$ cat config.mk
export PLATFORM = asap7
export DESIGN_NAME = instr_block_unpacker
export DESIGN_NICKNAME = d
export VERILOG_FILES = /design/src/rtl/ife_pkg.sv /design/src/rtl/instr_block_unpacker_block_fifo.sv /design/src/rtl/instr_block_unpacker.sv
export SDC_FILE = /design/constraint.sdc
export NUM_CORES = 1
export LEC_CHECK = 0
export BUFFER_PORTS_ARGS = -buffer_cell BUFx2_ASAP7_75t_R
export CELL_PAD_IN_SITES_DETAIL_PLACEMENT = 0
export CELL_PAD_IN_SITES_GLOBAL_PLACEMENT = 1
export CORE_MARGIN = 2
export CORE_UTILIZATION = 47
export CORNER = WC
export CTS_CLUSTER_SIZE = 8
export DETAILED_ROUTE_END_ITERATION = 10
export PLACE_DENSITY = 0.89
export SETUP_SLACK_MARGIN = 40.0
export SLEW_MARGIN = 20
export SYNTH_ARGS = -nofsm -noshare
export SYNTH_HDL_FRONTEND = slang
export SYNTH_HIERARCHICAL = 1
export SYNTH_MINIMUM_KEEP_SIZE = 0
export SYNTH_SLANG_ARGS = --single-unit
$ cat constraint.sdc
# times in ps, capacitances in fF
create_clock -name clk -period 650 [get_ports clk]
set_input_delay 32.5 -clock clk [delete_from_list [all_inputs] [get_ports clk]]
set_output_delay 32.5 -clock clk [all_outputs]
set_load 2 [all_outputs]
$ cat src/rtl/ife_pkg.sv
// Shared widths, types and slot extraction for the instruction block unpacker.
// A block carries four 32-bit instructions, and slot 0 sits in the most significant word.
package ife_pkg;

  localparam int INSTR_W = 32;
  localparam int SLOTS   = 4;
  localparam int BLOCK_W = INSTR_W * SLOTS;

  typedef logic [1:0]       slot_idx_t;
  typedef logic [SLOTS-1:0] slot_mask_t;

  function automatic logic [INSTR_W-1:0] block_slot(input logic [BLOCK_W-1:0] block,
                                                    input slot_idx_t          i);
    return block[BLOCK_W-1-INSTR_W*int'(i) -: INSTR_W];
  endfunction

endpackage

$ cat src/rtl/instr_block_unpacker_block_fifo.sv
// Generic synchronous FIFO with DEPTH entries and flush. Data is readable in the cycle after a push.
// A push is dropped when the FIFO is full, and a pop is dropped when it is empty. full is a registered count compare.
module block_fifo #(
  parameter int WIDTH = 8,
  parameter int DEPTH = 2
) (
  input  logic             clk,
  input  logic             rst,
  input  logic             flush,
  input  logic             push,
  input  logic             pop,
  input  logic [WIDTH-1:0] din,
  output logic [WIDTH-1:0] dout,
  output logic             full,
  output logic             empty
);

  localparam int PTR_W = $clog2(DEPTH);
  localparam int CNT_W = PTR_W + 1;

  logic [WIDTH-1:0] mem_q [DEPTH];
  logic [WIDTH-1:0] mem_d [DEPTH];
  logic [PTR_W-1:0] wr_ptr_q, wr_ptr_d, rd_ptr_q, rd_ptr_d;
  logic [CNT_W-1:0] cnt_q, cnt_d;
  logic             push_ok, pop_ok;

  assign full    = (cnt_q == CNT_W'(DEPTH));
  assign empty   = (cnt_q == '0);
  assign push_ok = push && !full;
  assign pop_ok  = pop && !empty;
  assign dout    = mem_q[rd_ptr_q];

  always_comb begin
    mem_d    = mem_q;
    wr_ptr_d = wr_ptr_q;
    rd_ptr_d = rd_ptr_q;
    cnt_d    = cnt_q;
    if (flush) begin
      wr_ptr_d = '0;
      rd_ptr_d = '0;
      cnt_d    = '0;
    end else begin
      if (push_ok) begin
        mem_d[wr_ptr_q] = din;
        wr_ptr_d        = wr_ptr_q + PTR_W'(1);
      end
      if (pop_ok) rd_ptr_d = rd_ptr_q + PTR_W'(1);
      if (push_ok && !pop_ok)      cnt_d = cnt_q + CNT_W'(1);
      else if (!push_ok && pop_ok) cnt_d = cnt_q - CNT_W'(1);
    end
  end

  always_ff @(posedge clk) begin
    if (rst) begin
      wr_ptr_q <= '0;
      rd_ptr_q <= '0;
      cnt_q    <= '0;
    end else begin
      wr_ptr_q <= wr_ptr_d;
      rd_ptr_q <= rd_ptr_d;
      cnt_q    <= cnt_d;
    end
  end

  // Storage has no reset because the count gates every read of it.
  always_ff @(posedge clk) begin
    mem_q <= mem_d;
  end

endmodule

$ cat src/rtl/instr_block_unpacker.sv
// Buffers 4-instruction blocks and issues one non-zero instruction per cycle to decode. The first slot appears 1 cycle after accept.
// block_ready_out is the registered not-full flag, gated low during rst and flush. Outputs hold while decode stalls.
module instr_block_unpacker
  import ife_pkg::*;
#(
  parameter int ID_W      = 7,
  parameter int DEPTH     = 2,
  parameter bit SKIP_ZERO = 1'b1
) (
  input  logic               clk,
  input  logic               rst,
  input  logic               block_valid_in,
  output logic               block_ready_out,
  input  logic [BLOCK_W-1:0] block_data_in,
  input  logic [ID_W-1:0]    block_id_in,
  input  logic               flush_in,
  output logic               instr_valid_out,
  input  logic               instr_ready_in,
  output logic [INSTR_W-1:0] instr_out,
  output logic [ID_W-1:0]    instr_id_out,
  output logic [1:0]         instr_slot_out,
  output logic               instr_last_out
);

  localparam int ENTRY_W = BLOCK_W + ID_W + SLOTS;

  logic [ENTRY_W-1:0] fifo_din, fifo_dout;
  logic               fifo_full, fifo_empty;
  logic [BLOCK_W-1:0] head_data;
  logic [ID_W-1:0]    head_id;
  slot_mask_t         head_mask, in_mask;
  slot_idx_t          slot_ptr_q, slot_ptr_d, head_slot;
  logic               head_last, head_found, accept, issue_fire, pop;

  always_comb begin
    in_mask = '1;
    if (SKIP_ZERO) begin
      for (int i = 0; i < SLOTS; i++) in_mask[i] = (block_slot(block_data_in, slot_idx_t'(i)) != '0);
    end
  end

  assign block_ready_out = !rst && !flush_in && !fifo_full;
  assign accept          = block_valid_in && block_ready_out;
  assign fifo_din        = {block_data_in, block_id_in, in_mask};
  assign {head_data, head_id, head_mask} = fifo_dout;

  block_fifo #(.WIDTH(ENTRY_W), .DEPTH(DEPTH)) u_fifo (
    .clk   (clk),
    .rst   (rst),
    .flush (flush_in),
    .push  (accept && (in_mask != '0)),
    .pop   (pop),
    .din   (fifo_din),
    .dout  (fifo_dout),
    .full  (fifo_full),
    .empty (fifo_empty)
  );

  // The head slot is the first live slot at or after the pointer. A slot is the last one when no live slot follows it.
  always_comb begin
    head_found = 1'b0;
    head_slot  = '0;
    head_last  = 1'b1;
    for (int i = 0; i < SLOTS; i++) begin
      if (!head_found && (i >= int'(slot_ptr_q)) && head_mask[i]) begin
        head_found = 1'b1;
        head_slot  = slot_idx_t'(i);
      end
    end
    for (int i = 0; i < SLOTS; i++) begin
      if ((i > int'(head_slot)) && head_mask[i]) head_last = 1'b0;
    end
  end

  assign instr_valid_out = !rst && !fifo_empty;
  assign issue_fire      = instr_valid_out && instr_ready_in && !flush_in;
  assign pop             = issue_fire && head_last;
  assign instr_out       = instr_valid_out ? block_slot(head_data, head_slot) : '0;
  assign instr_id_out    = instr_valid_out ? head_id : '0;
  assign instr_slot_out  = instr_valid_out ? head_slot : '0;
  assign instr_last_out  = instr_valid_out && head_last;

  always_comb begin
    slot_ptr_d = slot_ptr_q;
    if (flush_in)        slot_ptr_d = '0;
    else if (issue_fire) slot_ptr_d = head_last ? slot_idx_t'(0) : head_slot + 2'd1;
  end

  always_ff @(posedge clk) begin
    if (rst) slot_ptr_q <= '0;
    else     slot_ptr_q <= slot_ptr_d;
  end

endmodule

==> results of run 1 <==
-- layer usage --
layer	up-vias	global-route usage (%)	part of all wire [%]
M5	2	4.19	5.3
M3	1376	21.6	49
M4	222	3.38	11
M1	7182	-	-
M6	0	0	0
M7	-	0	0
M2	9861	24.0	35
-- metrics by stage --
step	worst slack [ps]	area [sq um]	power (mW)	util [%]
after floorplan	43.2	210	0.805	-
after global placement	0.604	220	0.857	50.3
after detailed placement	-4.95	220	0.862	50.3
after CTS	-53.3	261	1.25	59.5
after global routing	-76.6	272	1.31	62.2
final	-56.3	272	1.27	62.2
-- power breakdown --
part	internal, mW	total, mW	leakage (nW)	switching, mW
Clock	0.183	0.325	149	0.142
Sequential	0.509	0.556	804	0.0460
Combinational	0.233	0.392	2540	0.156
-- worst max-delay path: cells and delay by family, from the launching register on --
| kind | cells | cell delay (ps) |
|---|---|---|
| AO/OA/AOI/OAI | 5 | 213 |
| buffers and inverters | 4 | 156 |
| flip-flops | 1 | 127 |
| AND/OR/NAND/NOR | 1 | 29 |
-- area by class of cell --
cell class                      instances  area, sq um
Inverter                              154         6.79
Sequential cell                       284         82.9
Clock buffer                           52         8.08
Tap cell                              154         4.49
Fill cell                            2132          165
Multi-Input combinational cell       1097          108
Timing Repair Buffer                  797         62.2
-- state kept, by name (all words and copies together) (netlist names) --
signal,flops
u_fifo/rd_ptr_q,1
slot_ptr_q,2
u_fifo/wr_ptr_q,1
u_fifo/cnt_q,2
u_fifo/mem_q,278
-- final timing paths --
kind              slack, ps  cells after the start                 to                from
setup / recovery        -56                     10       instr_out[5]     u_fifo/rd_ptr_q
hold / removal           12                      5  u_fifo/mem_q[267]  block_data_in[117]
hold reg to reg          97                      2    u_fifo/mem_q[5]     u_fifo/mem_q[5]
setup reg to reg         40                     11    u_fifo/rd_ptr_q     u_fifo/rd_ptr_q
-- cell families (layout without fill, tap and decap cells) --
kind of cell | Yosys count | after routing | synth area share (%)
AO/OA/AOI/OAI | 716 | 717 | 34.7
adder cells (fa/ha/maj) | 1 | 1 | 0.0625
XOR/XNOR | 1 | 1 | 0.0764
AND/OR/NAND/NOR | 377 | 378 | 16.2
flip-flops | 284 | 284 | 39.4
buffers and inverters | 308 | 1003 | 9.58
-- Yosys cell counts (16+ instances only) --
library cell    n
BUFx4f         16
INVx1         154
NAND2x1       142
OA21x2        143
BUFx3          28
AOI21x1       139
OR5x1          16
AND3x1        143
BUFx2          97
OA211x2        45
OR4x1          17
AO22x1         33
AO21x2         62
DFFHQNx1      284
AND2x2         40
AO21x1        285
-- what timing repair did --
action                                  in CTS  in global routing
pin swaps                                   22                  5
hold buffers                               399                141
gates resized for setup                     69                 11
endpoints found under the setup margin      41                 42
gates cloned                                 4                  0
hold endpoints to repair                   277                227
setup buffers                               15                  4
==> results.toml, run 1 <==
[setup_path]
startpoint_type = "register"
crit_path_max_incr_delay_ps = 127
crit_required_ps = 618
crit_type = "reg2out"
worstPathMaxFanout = 10
crit_chain = "BUFx6f > OA21x2 > NAND2x1 > AO22x2 > OAI21x1 > BUFx3 > BUFx6f > AO21x1 > AO22x1 > BUFx2"
worst_path_most_repeated_cell = "BUFx6f"
crit_path_end_kind = "primary output"
cp.arrival_ps = 674
critical_path.slowest_cell = "DFFHQNx3"

[synthesis]
synth-async-reset-ratio_pct = 0
ys_top_cells_by_area = "DFFHQNx1 (39%), AO21x1 (12%), AOI21x1 (7.7%)"
netlist_instances = 1687
yosysWarnings = 33
synth_seq_cells = 284
synthesis.nets = 1827
synth_cell_type_count = 33
synth.largest_area_cell = "DFFHQNx1"
avgSynthCellArea_sq_um = 0.124
synthFlopType = "DFFHQNx1"
synth_top_area_share_pct = 39.4
yosysSeqAreaShare_pct = 39.4
netlist_area_sq_um = 210

[route]
post_drt_wl_per_cell_um = 2.43
detail-route-antenna-nets = 0
wl_mm = 6.18
first_iter_violations = 438
m4WireLength_um = 669
route.detailed.drc = 0
num_vias = 18600
wl_m3_mm = 3.01
drt_first_pass_iters = 4
drt-m2-wl_mm = 2.17
routed_via_density = 7.35

[placement]
gp_congestion = 0.594
io_buffers = 183
hpwl_mm = 4.00
dpl.cell_count = 1921

[cts]
clk_pin_slew_ps = 20
cts_made_buffers = 41
cts_root_buf = "BUFx4"
cts_tree = "done"
cts_max_path_buffers = 3
cts.sinks = 284
insertion_delay_ps = 146
htreeDepth = 2

[finish]
final_common_cell = "BUFx2"
diodes = 0
area_growth_pct = 29.7
fin_nets = 2515
stdcell_count = 2538
layout-drive-gt1-share_pct = 49.4
final_cell_mix = "BUFx2 (739), AO21x1 (283), DFFHQNx1 (282)"

[floorplan]
die_x_um = 25.1
die_h_um = 25.1
fp.coreArea_sq_um = 438
io_pins = 184
dieArea_sq_um = 632
rows = 77
initial_utilization_pct = 48.0

[timing]
min_period_over_period_pct = 109
slew_violations = 0
worst_slack_ps = -56.3
fmax_mhz = 1420
hold_violations = 0
fin_worst_skew_ps = 11.3
setup_viol = 34
fin_setup_tns_ps = -1563
rsz0062_at_grt = "true"
max-slew-margin-rel_pct = 29.0
layout_min_cycle_time_ps = 706
holdWs_ps = 12.3
max_slew.worst_pin.slew_ps = 227

[global_route]
grt_max_degree = 79
overflow = 0
grt_pass1_vias = 16500
track_usage_pct = 10.9
grt_first_pass_wirelength_mm = 8.96

[run_status]
outcome = "finished with violations"
violations = "negative setup slack"

[run]
maxCapViolations = 0

[power_and_ir_drop]
power_density_nw_per_um2 = 4670
p_leak_nw = 3500
ir_worst_vdd_mv = 2.21

[hold_path]
hp-class = "in2reg"
Power figures use the tool's default switching activity.
==> inputs of run 2 (changes only) <==
- CELL_PAD_IN_SITES_DETAIL_PLACEMENT: 0 -> unset
- CELL_PAD_IN_SITES_GLOBAL_PLACEMENT: 1 -> unset
- CORE_UTILIZATION: 47 -> 50
- PLACE_DENSITY: 0.89 -> 0.78
==> run 2 against run 1 <==
Net effect:
- the flow still finishes with violations (negative setup slack)
- total power rose by 0.39%
- clock-buffer cell count shrank 2
- flip-flop and latch count is the same
- design area is 1.2% higher
- sequential share of layout area down 0.36 points
- clock power down 3%
- via count rose by 1.8%
- wire length increased by 2.2%
==> results.toml, run 2 (synthesized netlist as in run 1, its figures left out) <==
[setup_path]
crit_path_max_incr_delay_ps = 123
worstReg2RegStart = "u_fifo/cnt_q[1]"
worst_path_most_repeated_cell = "BUFx6f"
crit_chain = "BUFx6f > BUFx5 > OA21x2 > OA211x2 > AO21x1 > AO22x2 > BUFx6f"
crit_path_end_kind = "primary output"
rr_worst_depth = 10
crit_type = "reg2out"
regToRegSetupSlack_ps = 21
cp.arrival_ps = 671
startpoint_type = "register"
worstReg2RegEnd = "u_fifo/mem_q[186]"
critical-path-top-delay-family = "compound AO/OA/AOI/OAI gates"
crit_buf_inv = 3
critical_path.slowest_cell = "DFFHQNx3"
crit_required_ps = 618
worstPathMaxFanout = 63

[route]
wl_mm = 6.32
route.detailed.drc = 0
post_drt_wl_per_cell_um = 2.49
num_vias = 19000
routed_via_density = 7.47
first_iter_violations = 591
detail-route-antenna-nets = 0
drt_first_pass_iters = 4

[finish]
fin_nets = 2520
final_util_pct = 66.7
final_common_cell = "BUFx2"
stdcell_count = 2539
largest_register = "u_fifo/mem_q"
diodes = 0
layout-drive-gt1-share_pct = 49.9
final_cell_mix = "BUFx2 (719), AO21x1 (282), DFFHQNx1 (282)"
largest_reg_flops = 278
largestRegisters = "u_fifo/mem_q (278), slot_ptr_q (2), u_fifo/cnt_q (2)"
area_growth_pct = 31.3

[global_route]
grt_pass1_vias = 16600
overflow = 0
grt_first_pass_wirelength_mm = 8.95
grt_max_degree = 81
track_usage_pct = 11.6

[timing]
slew_violations = 0
fin_worst_skew_ps = 8.89
rsz0062_at_grt = "true"
max-slew-margin-rel_pct = 13.7
fmax_mhz = 1420
min_period_over_period_pct = 108
holdWs_ps = 10.4
setup_viol = 33
worst_slack_ps = -53.5
layout_min_cycle_time_ps = 703
max_slew.worst_pin.slew_ps = 276
hold_violations = 0

[hold_path]
hp-class = "in2reg"
min_to = "u_fifo/mem_q[116]"
hold_depth = 5
min_from = "block_data_in[105]"

[power_and_ir_drop]
p_leak_nw = 3640
p_total_mw = 1.28
switchingPower_uw = 355
share_comb_of_total_power_pct = 31.9
pwr-share-seq_pct = 43.5
ir_worst_vdd_mv = 1.98
swShare_pct = 27.8
clockPowerShare_pct = 24.6
power_density_nw_per_um2 = 4640
p_int_uw = 920

[floorplan]
rows = 75
fp.coreArea_sq_um = 413
initial_utilization_pct = 50.8
die_x_um = 24.5
io_pins = 184
dieArea_sq_um = 600
die_h_um = 24.5

[cts]
clk_pin_slew_ps = 20
cts_tree = "done"
cts_made_buffers = 41
htreeDepth = 2
cts.sinks = 284
insertion_delay_ps = 146
cts_max_path_buffers = 3
cts_root_buf = "BUFx4"

[placement]
dpl.cell_count = 1915
dp_slack_ps = -3.55
gp_congestion = 0.616
io_buffers = 183
hpwl_mm = 3.99

[run_status]
outcome = "finished with violations"
violations = "negative setup slack"

[run]
maxCapViolations = 0
[run 2: final cells by class]
class / count / area, sq um
Clock buffer: 50 / 7.51
Clock inverter: 2 / 0.146
Fill cell: 1915 / 138
Inverter: 154 / 6.81
Multi-Input combinational cell: 1096 / 109
Sequential cell: 284 / 82.9
Tap cell: 150 / 4.37
Timing Repair Buffer: 803 / 65.2
[run 2: worst max-delay path by stage]
stage          slack [ps]  cells past startpoint                end        startpoint
6_report              -53                      7      instr_out[22]   u_fifo/rd_ptr_q
5_1_grt               -70                     10      instr_out[20]   u_fifo/rd_ptr_q
4_1_cts               -49                     10      instr_out[30]   u_fifo/rd_ptr_q
3_5_place_dp           -4                     11  u_fifo/mem_q[220]  block_data_in[4]
3_3_place_gp            2                     10  u_fifo/mem_q[109]  block_data_in[4]
2_1_floorplan          43                     13    u_fifo/rd_ptr_q   u_fifo/rd_ptr_q
[run 2: stage by stage]
| stage | cell area, sq um | setup TNS (ps) |
|---|---|---|
| after detailed placement | 220 | -62.4 |
| after floorplan | 210 | 0 |
| after global placement | 219 | 0 |
| after global routing | 276 | -2015 |
| after CTS | 260 | -1430 |
| final | 276 | -1339 |
[run 2: worst register-to-register path, stage by stage, from the launching register on]
cell and delay [ps]:
DFFHQNx1 98, INVx1 34, AND2x2 46, OR3x1 46
INVx1 25, AND3x2 48, OA211x2 59, BUFx8 71
AOI21x1 119, AO21x1 43, BUFx2 30
[run 2: routing by layer]
metal / global-route usage (%) / part of all wire, % / vias to the layer above / routed length [um]
M1: - / - / 7189 / -
M4: 2.85 / 11 / 251 / 716
M6: 0 / 0.063 / 0 / 4
M7: 0 / 0 / - / 0
M5: 4.96 / 6.3 / 4 / 401
M3: 23.1 / 49 / 1497 / 3090
M2: 25.9 / 33 / 10000 / 2110
[run 2: what timing repair did]
action | 4_1_cts | 5_1_grt
gates cloned | 6 | 2
endpoints found under the setup margin | 37 | 39
resized for setup | 66 | 85
setup buffers | 11 | 5
pin swaps | 30 | 24
hold buffers | 398 | 146
hold endpoints to repair | 277 | 258
[run 2: power by group through the flow]
stage | Clock [mW] | Combinational, mW | Sequential [mW]
floorplan | 0 | 0.242 | 0.563
global placement | 0 | 0.289 | 0.566
detailed placement | 0 | 0.294 | 0.567
CTS | 0.311 | 0.375 | 0.555
global route | 0.328 | 0.421 | 0.559
finish | 0.314 | 0.408 | 0.556
==> inputs of run 3 (changes only) <==
- CELL_PAD_IN_SITES_DETAIL_PLACEMENT: unset -> 0
- CELL_PAD_IN_SITES_GLOBAL_PLACEMENT: unset -> 2
- CORE_UTILIZATION: 50 -> 39
- PLACE_DENSITY: 0.78 -> 0.9
==> run 3 against run 2 <==
Net effect:
- die area rose by 23%
- first-iteration DRC count fell by 32%
- sequential power barely moved
- clock skew rose by 1.8 ps
- total power rose by 14%
- worst setup slack improved by 12 ps
- critical path type unchanged
- the flow still finishes with violations (negative setup slack)
- flip-flop and latch count did not move
==> results.toml, run 3 (synthesized netlist as in run 1, its figures left out) <==
[run_status]
outcome = "finished with violations"
violations = "negative setup slack"

[floorplan]
fp.coreArea_sq_um = 530
die_x_um = 27.2
io_pins = 184
die_h_um = 27.2
rows = 85
initial_utilization_pct = 39.6
dieArea_sq_um = 740

[power_and_ir_drop]
p_int_mw = 1.07
pwr-share-seq_pct = 38.5
power_density_nw_per_um2 = 5360
swShare_pct = 26.1
p_leak_nw = 3610
share_comb_of_total_power_pct = 26.4
switchingPower_uw = 379
clockPowerShare_pct = 35.1
ir_worst_vdd_mv = 1.70

[finish]
layout-drive-gt1-share_pct = 47.0
diodes = 0
final_util_pct = 51.0
multiInputGateArea_sq_um = 108
largest_register = "u_fifo/mem_q"
fin_nets = 2382
final_cell_mix = "BUFx2 (579), AO21x1 (282), DFFHQNx1 (282)"
n_fill_cell = 2746
area_growth_pct = 28.9
final_common_cell = "BUFx2"
postLayoutCellArea_sq_um = 271
largest_reg_flops = 278
largestRegisters = "u_fifo/mem_q (278), slot_ptr_q (2), u_fifo/cnt_q (2)"
regArea_sq_um = 82.9

[setup_path]
worstPathMaxFanout = 64
regToRegSetupSlack_ps = 49
cp.arrival_ps = 659
crit_required_ps = 618
startpoint_type = "register"
crit_path_end_kind = "primary output"
crit_type = "reg2out"

[global_route]
overflow = 0
use_m3_pct = 20.5
grt-busiest-layer = "M2"
use_m2_pct = 22.0
grt_pass1_vias = 16400
grt_max_degree = 90
grt_first_pass_wirelength_mm = 9.24
track_usage_pct = 9.89
use_m4_pct = 2.63

[route]
drt-m2-wl_mm = 2.41
m4WireLength_um = 543
route.detailed.drc = 0
first_iter_violations = 401
num_vias = 17900
wl_m3_mm = 3.10
drt_first_pass_iters = 5
post_drt_wl_per_cell_um = 2.61
wl_mm = 6.31
detail-route-antenna-nets = 0
routed_via_density = 7.40

[cts]
clk_pin_slew_ps = 15
htreeDepth = 2
cts_max_path_buffers = 3
insertion_delay_ps = 132
cts_root_buf = "BUFx8"
cts.sinks = 284
cts_made_buffers = 41
cts_tree = "done"

[timing]
hold_violations = 0
setup_viol = 33
min_period_over_period_pct = 106
fmax_mhz = 1450
slew_violations = 0
max-slew-margin-rel_pct = 28.7
worst_slack_ps = -41.3
max_slew.worst_pin.slew_ps = 228
rsz0062_at_grt = "true"
layout_min_cycle_time_ps = 691
fin_worst_skew_ps = 10.7

[hold_path]
hp-class = "in2reg"

[placement]
dpl_cell_area_sq_um = 222
hpwl_mm = 4.24
dp_slack_ps = -9.95
gp_congestion = 0.568
io_buffers = 183

[run]
maxCapViolations = 0
-- run 3: cell types whose count changed in the layout (fill, tap and decap cells not counted), sizes merged --
cell and delta:
BUF -143, AND2 +1, CKINVDC +1, INV -1
-- run 3: final timing paths --
kind,depth (start not counted),from,to
worst min register to register,2,u_fifo/mem_q[45],u_fifo/mem_q[45]
worst max register to register,13,u_fifo/rd_ptr_q,u_fifo/rd_ptr_q
worst min-delay path,5,flush_in,slot_ptr_q[1]
worst max-delay path,8,u_fifo/rd_ptr_q,instr_out[29]
-- run 3: worst max-delay path: stages, from the launching register on --
cell and delay [ps]:
DFFHQNx3 110, BUFx6f 40, BUFx2 40, BUFx6f 51, OA21x2 64, OA211x2 61, AO21x1 35, AO22x1 42
BUFx3 33
-- run 3: power by group through the flow --
stage	Sequential [mW]	Clock [mW]	Combinational [mW]
final	0.558	0.510	0.383
after global routing	0.561	0.529	0.399
after CTS	0.558	0.512	0.375
after detailed placement	0.567	0	0.297
after global placement	0.566	0	0.294
after floorplan	0.563	0	0.242
-- run 3: metal layers --
layer  part of all wire, %  up-vias
M7                       0        -
M2                      38     9763
M6                       0        0
M5                     4.1        0
M3                      49     1022
M4                     8.6      193
M1                       -     6910
-- run 3: through the flow --
| step | setup TNS (ps) | power (mW) | hold WS [ps] | std cells |
|---|---|---|---|---|
| 2_1_floorplan | 0 | 0.805 | 45.2 | 1687 |
| 3_3_place_gp | -154 | 0.860 | 73.4 | 1954 |
| 3_5_place_dp | -347 | 0.864 | 73.4 | 1954 |
| 4_1_cts | -891 | 1.45 | 1.47 | 2408 |
| 5_1_grt | -1384 | 1.49 | 2.53 | 2417 |
| 6_report | -954 | 1.45 | 4.87 | 2417 |
-- run 3: final cells by class --
| class | count | share of cell area, % |
|---|---|---|
| tap | 170 | 1.83 |
| multi-input combinational | 1097 | 40.0 |
| sequential | 284 | 30.6 |
| timing repair buffer | 664 | 20.0 |
| clock buffer | 46 | 4.82 |
| inverter | 154 | 2.52 |
| clock inverter | 2 | 0.167 |
-- run 3: timing repair --
action / in CTS / in global routing
endpoints found under the setup margin: 34 / 44
gates cloned: 6 / 2
setup buffers: 9 / 5
resized for setup: 116 / 24
hold buffers: 391 / 0
pin swaps: 27 / 11
endpoints found under the hold margin: 276 / 0
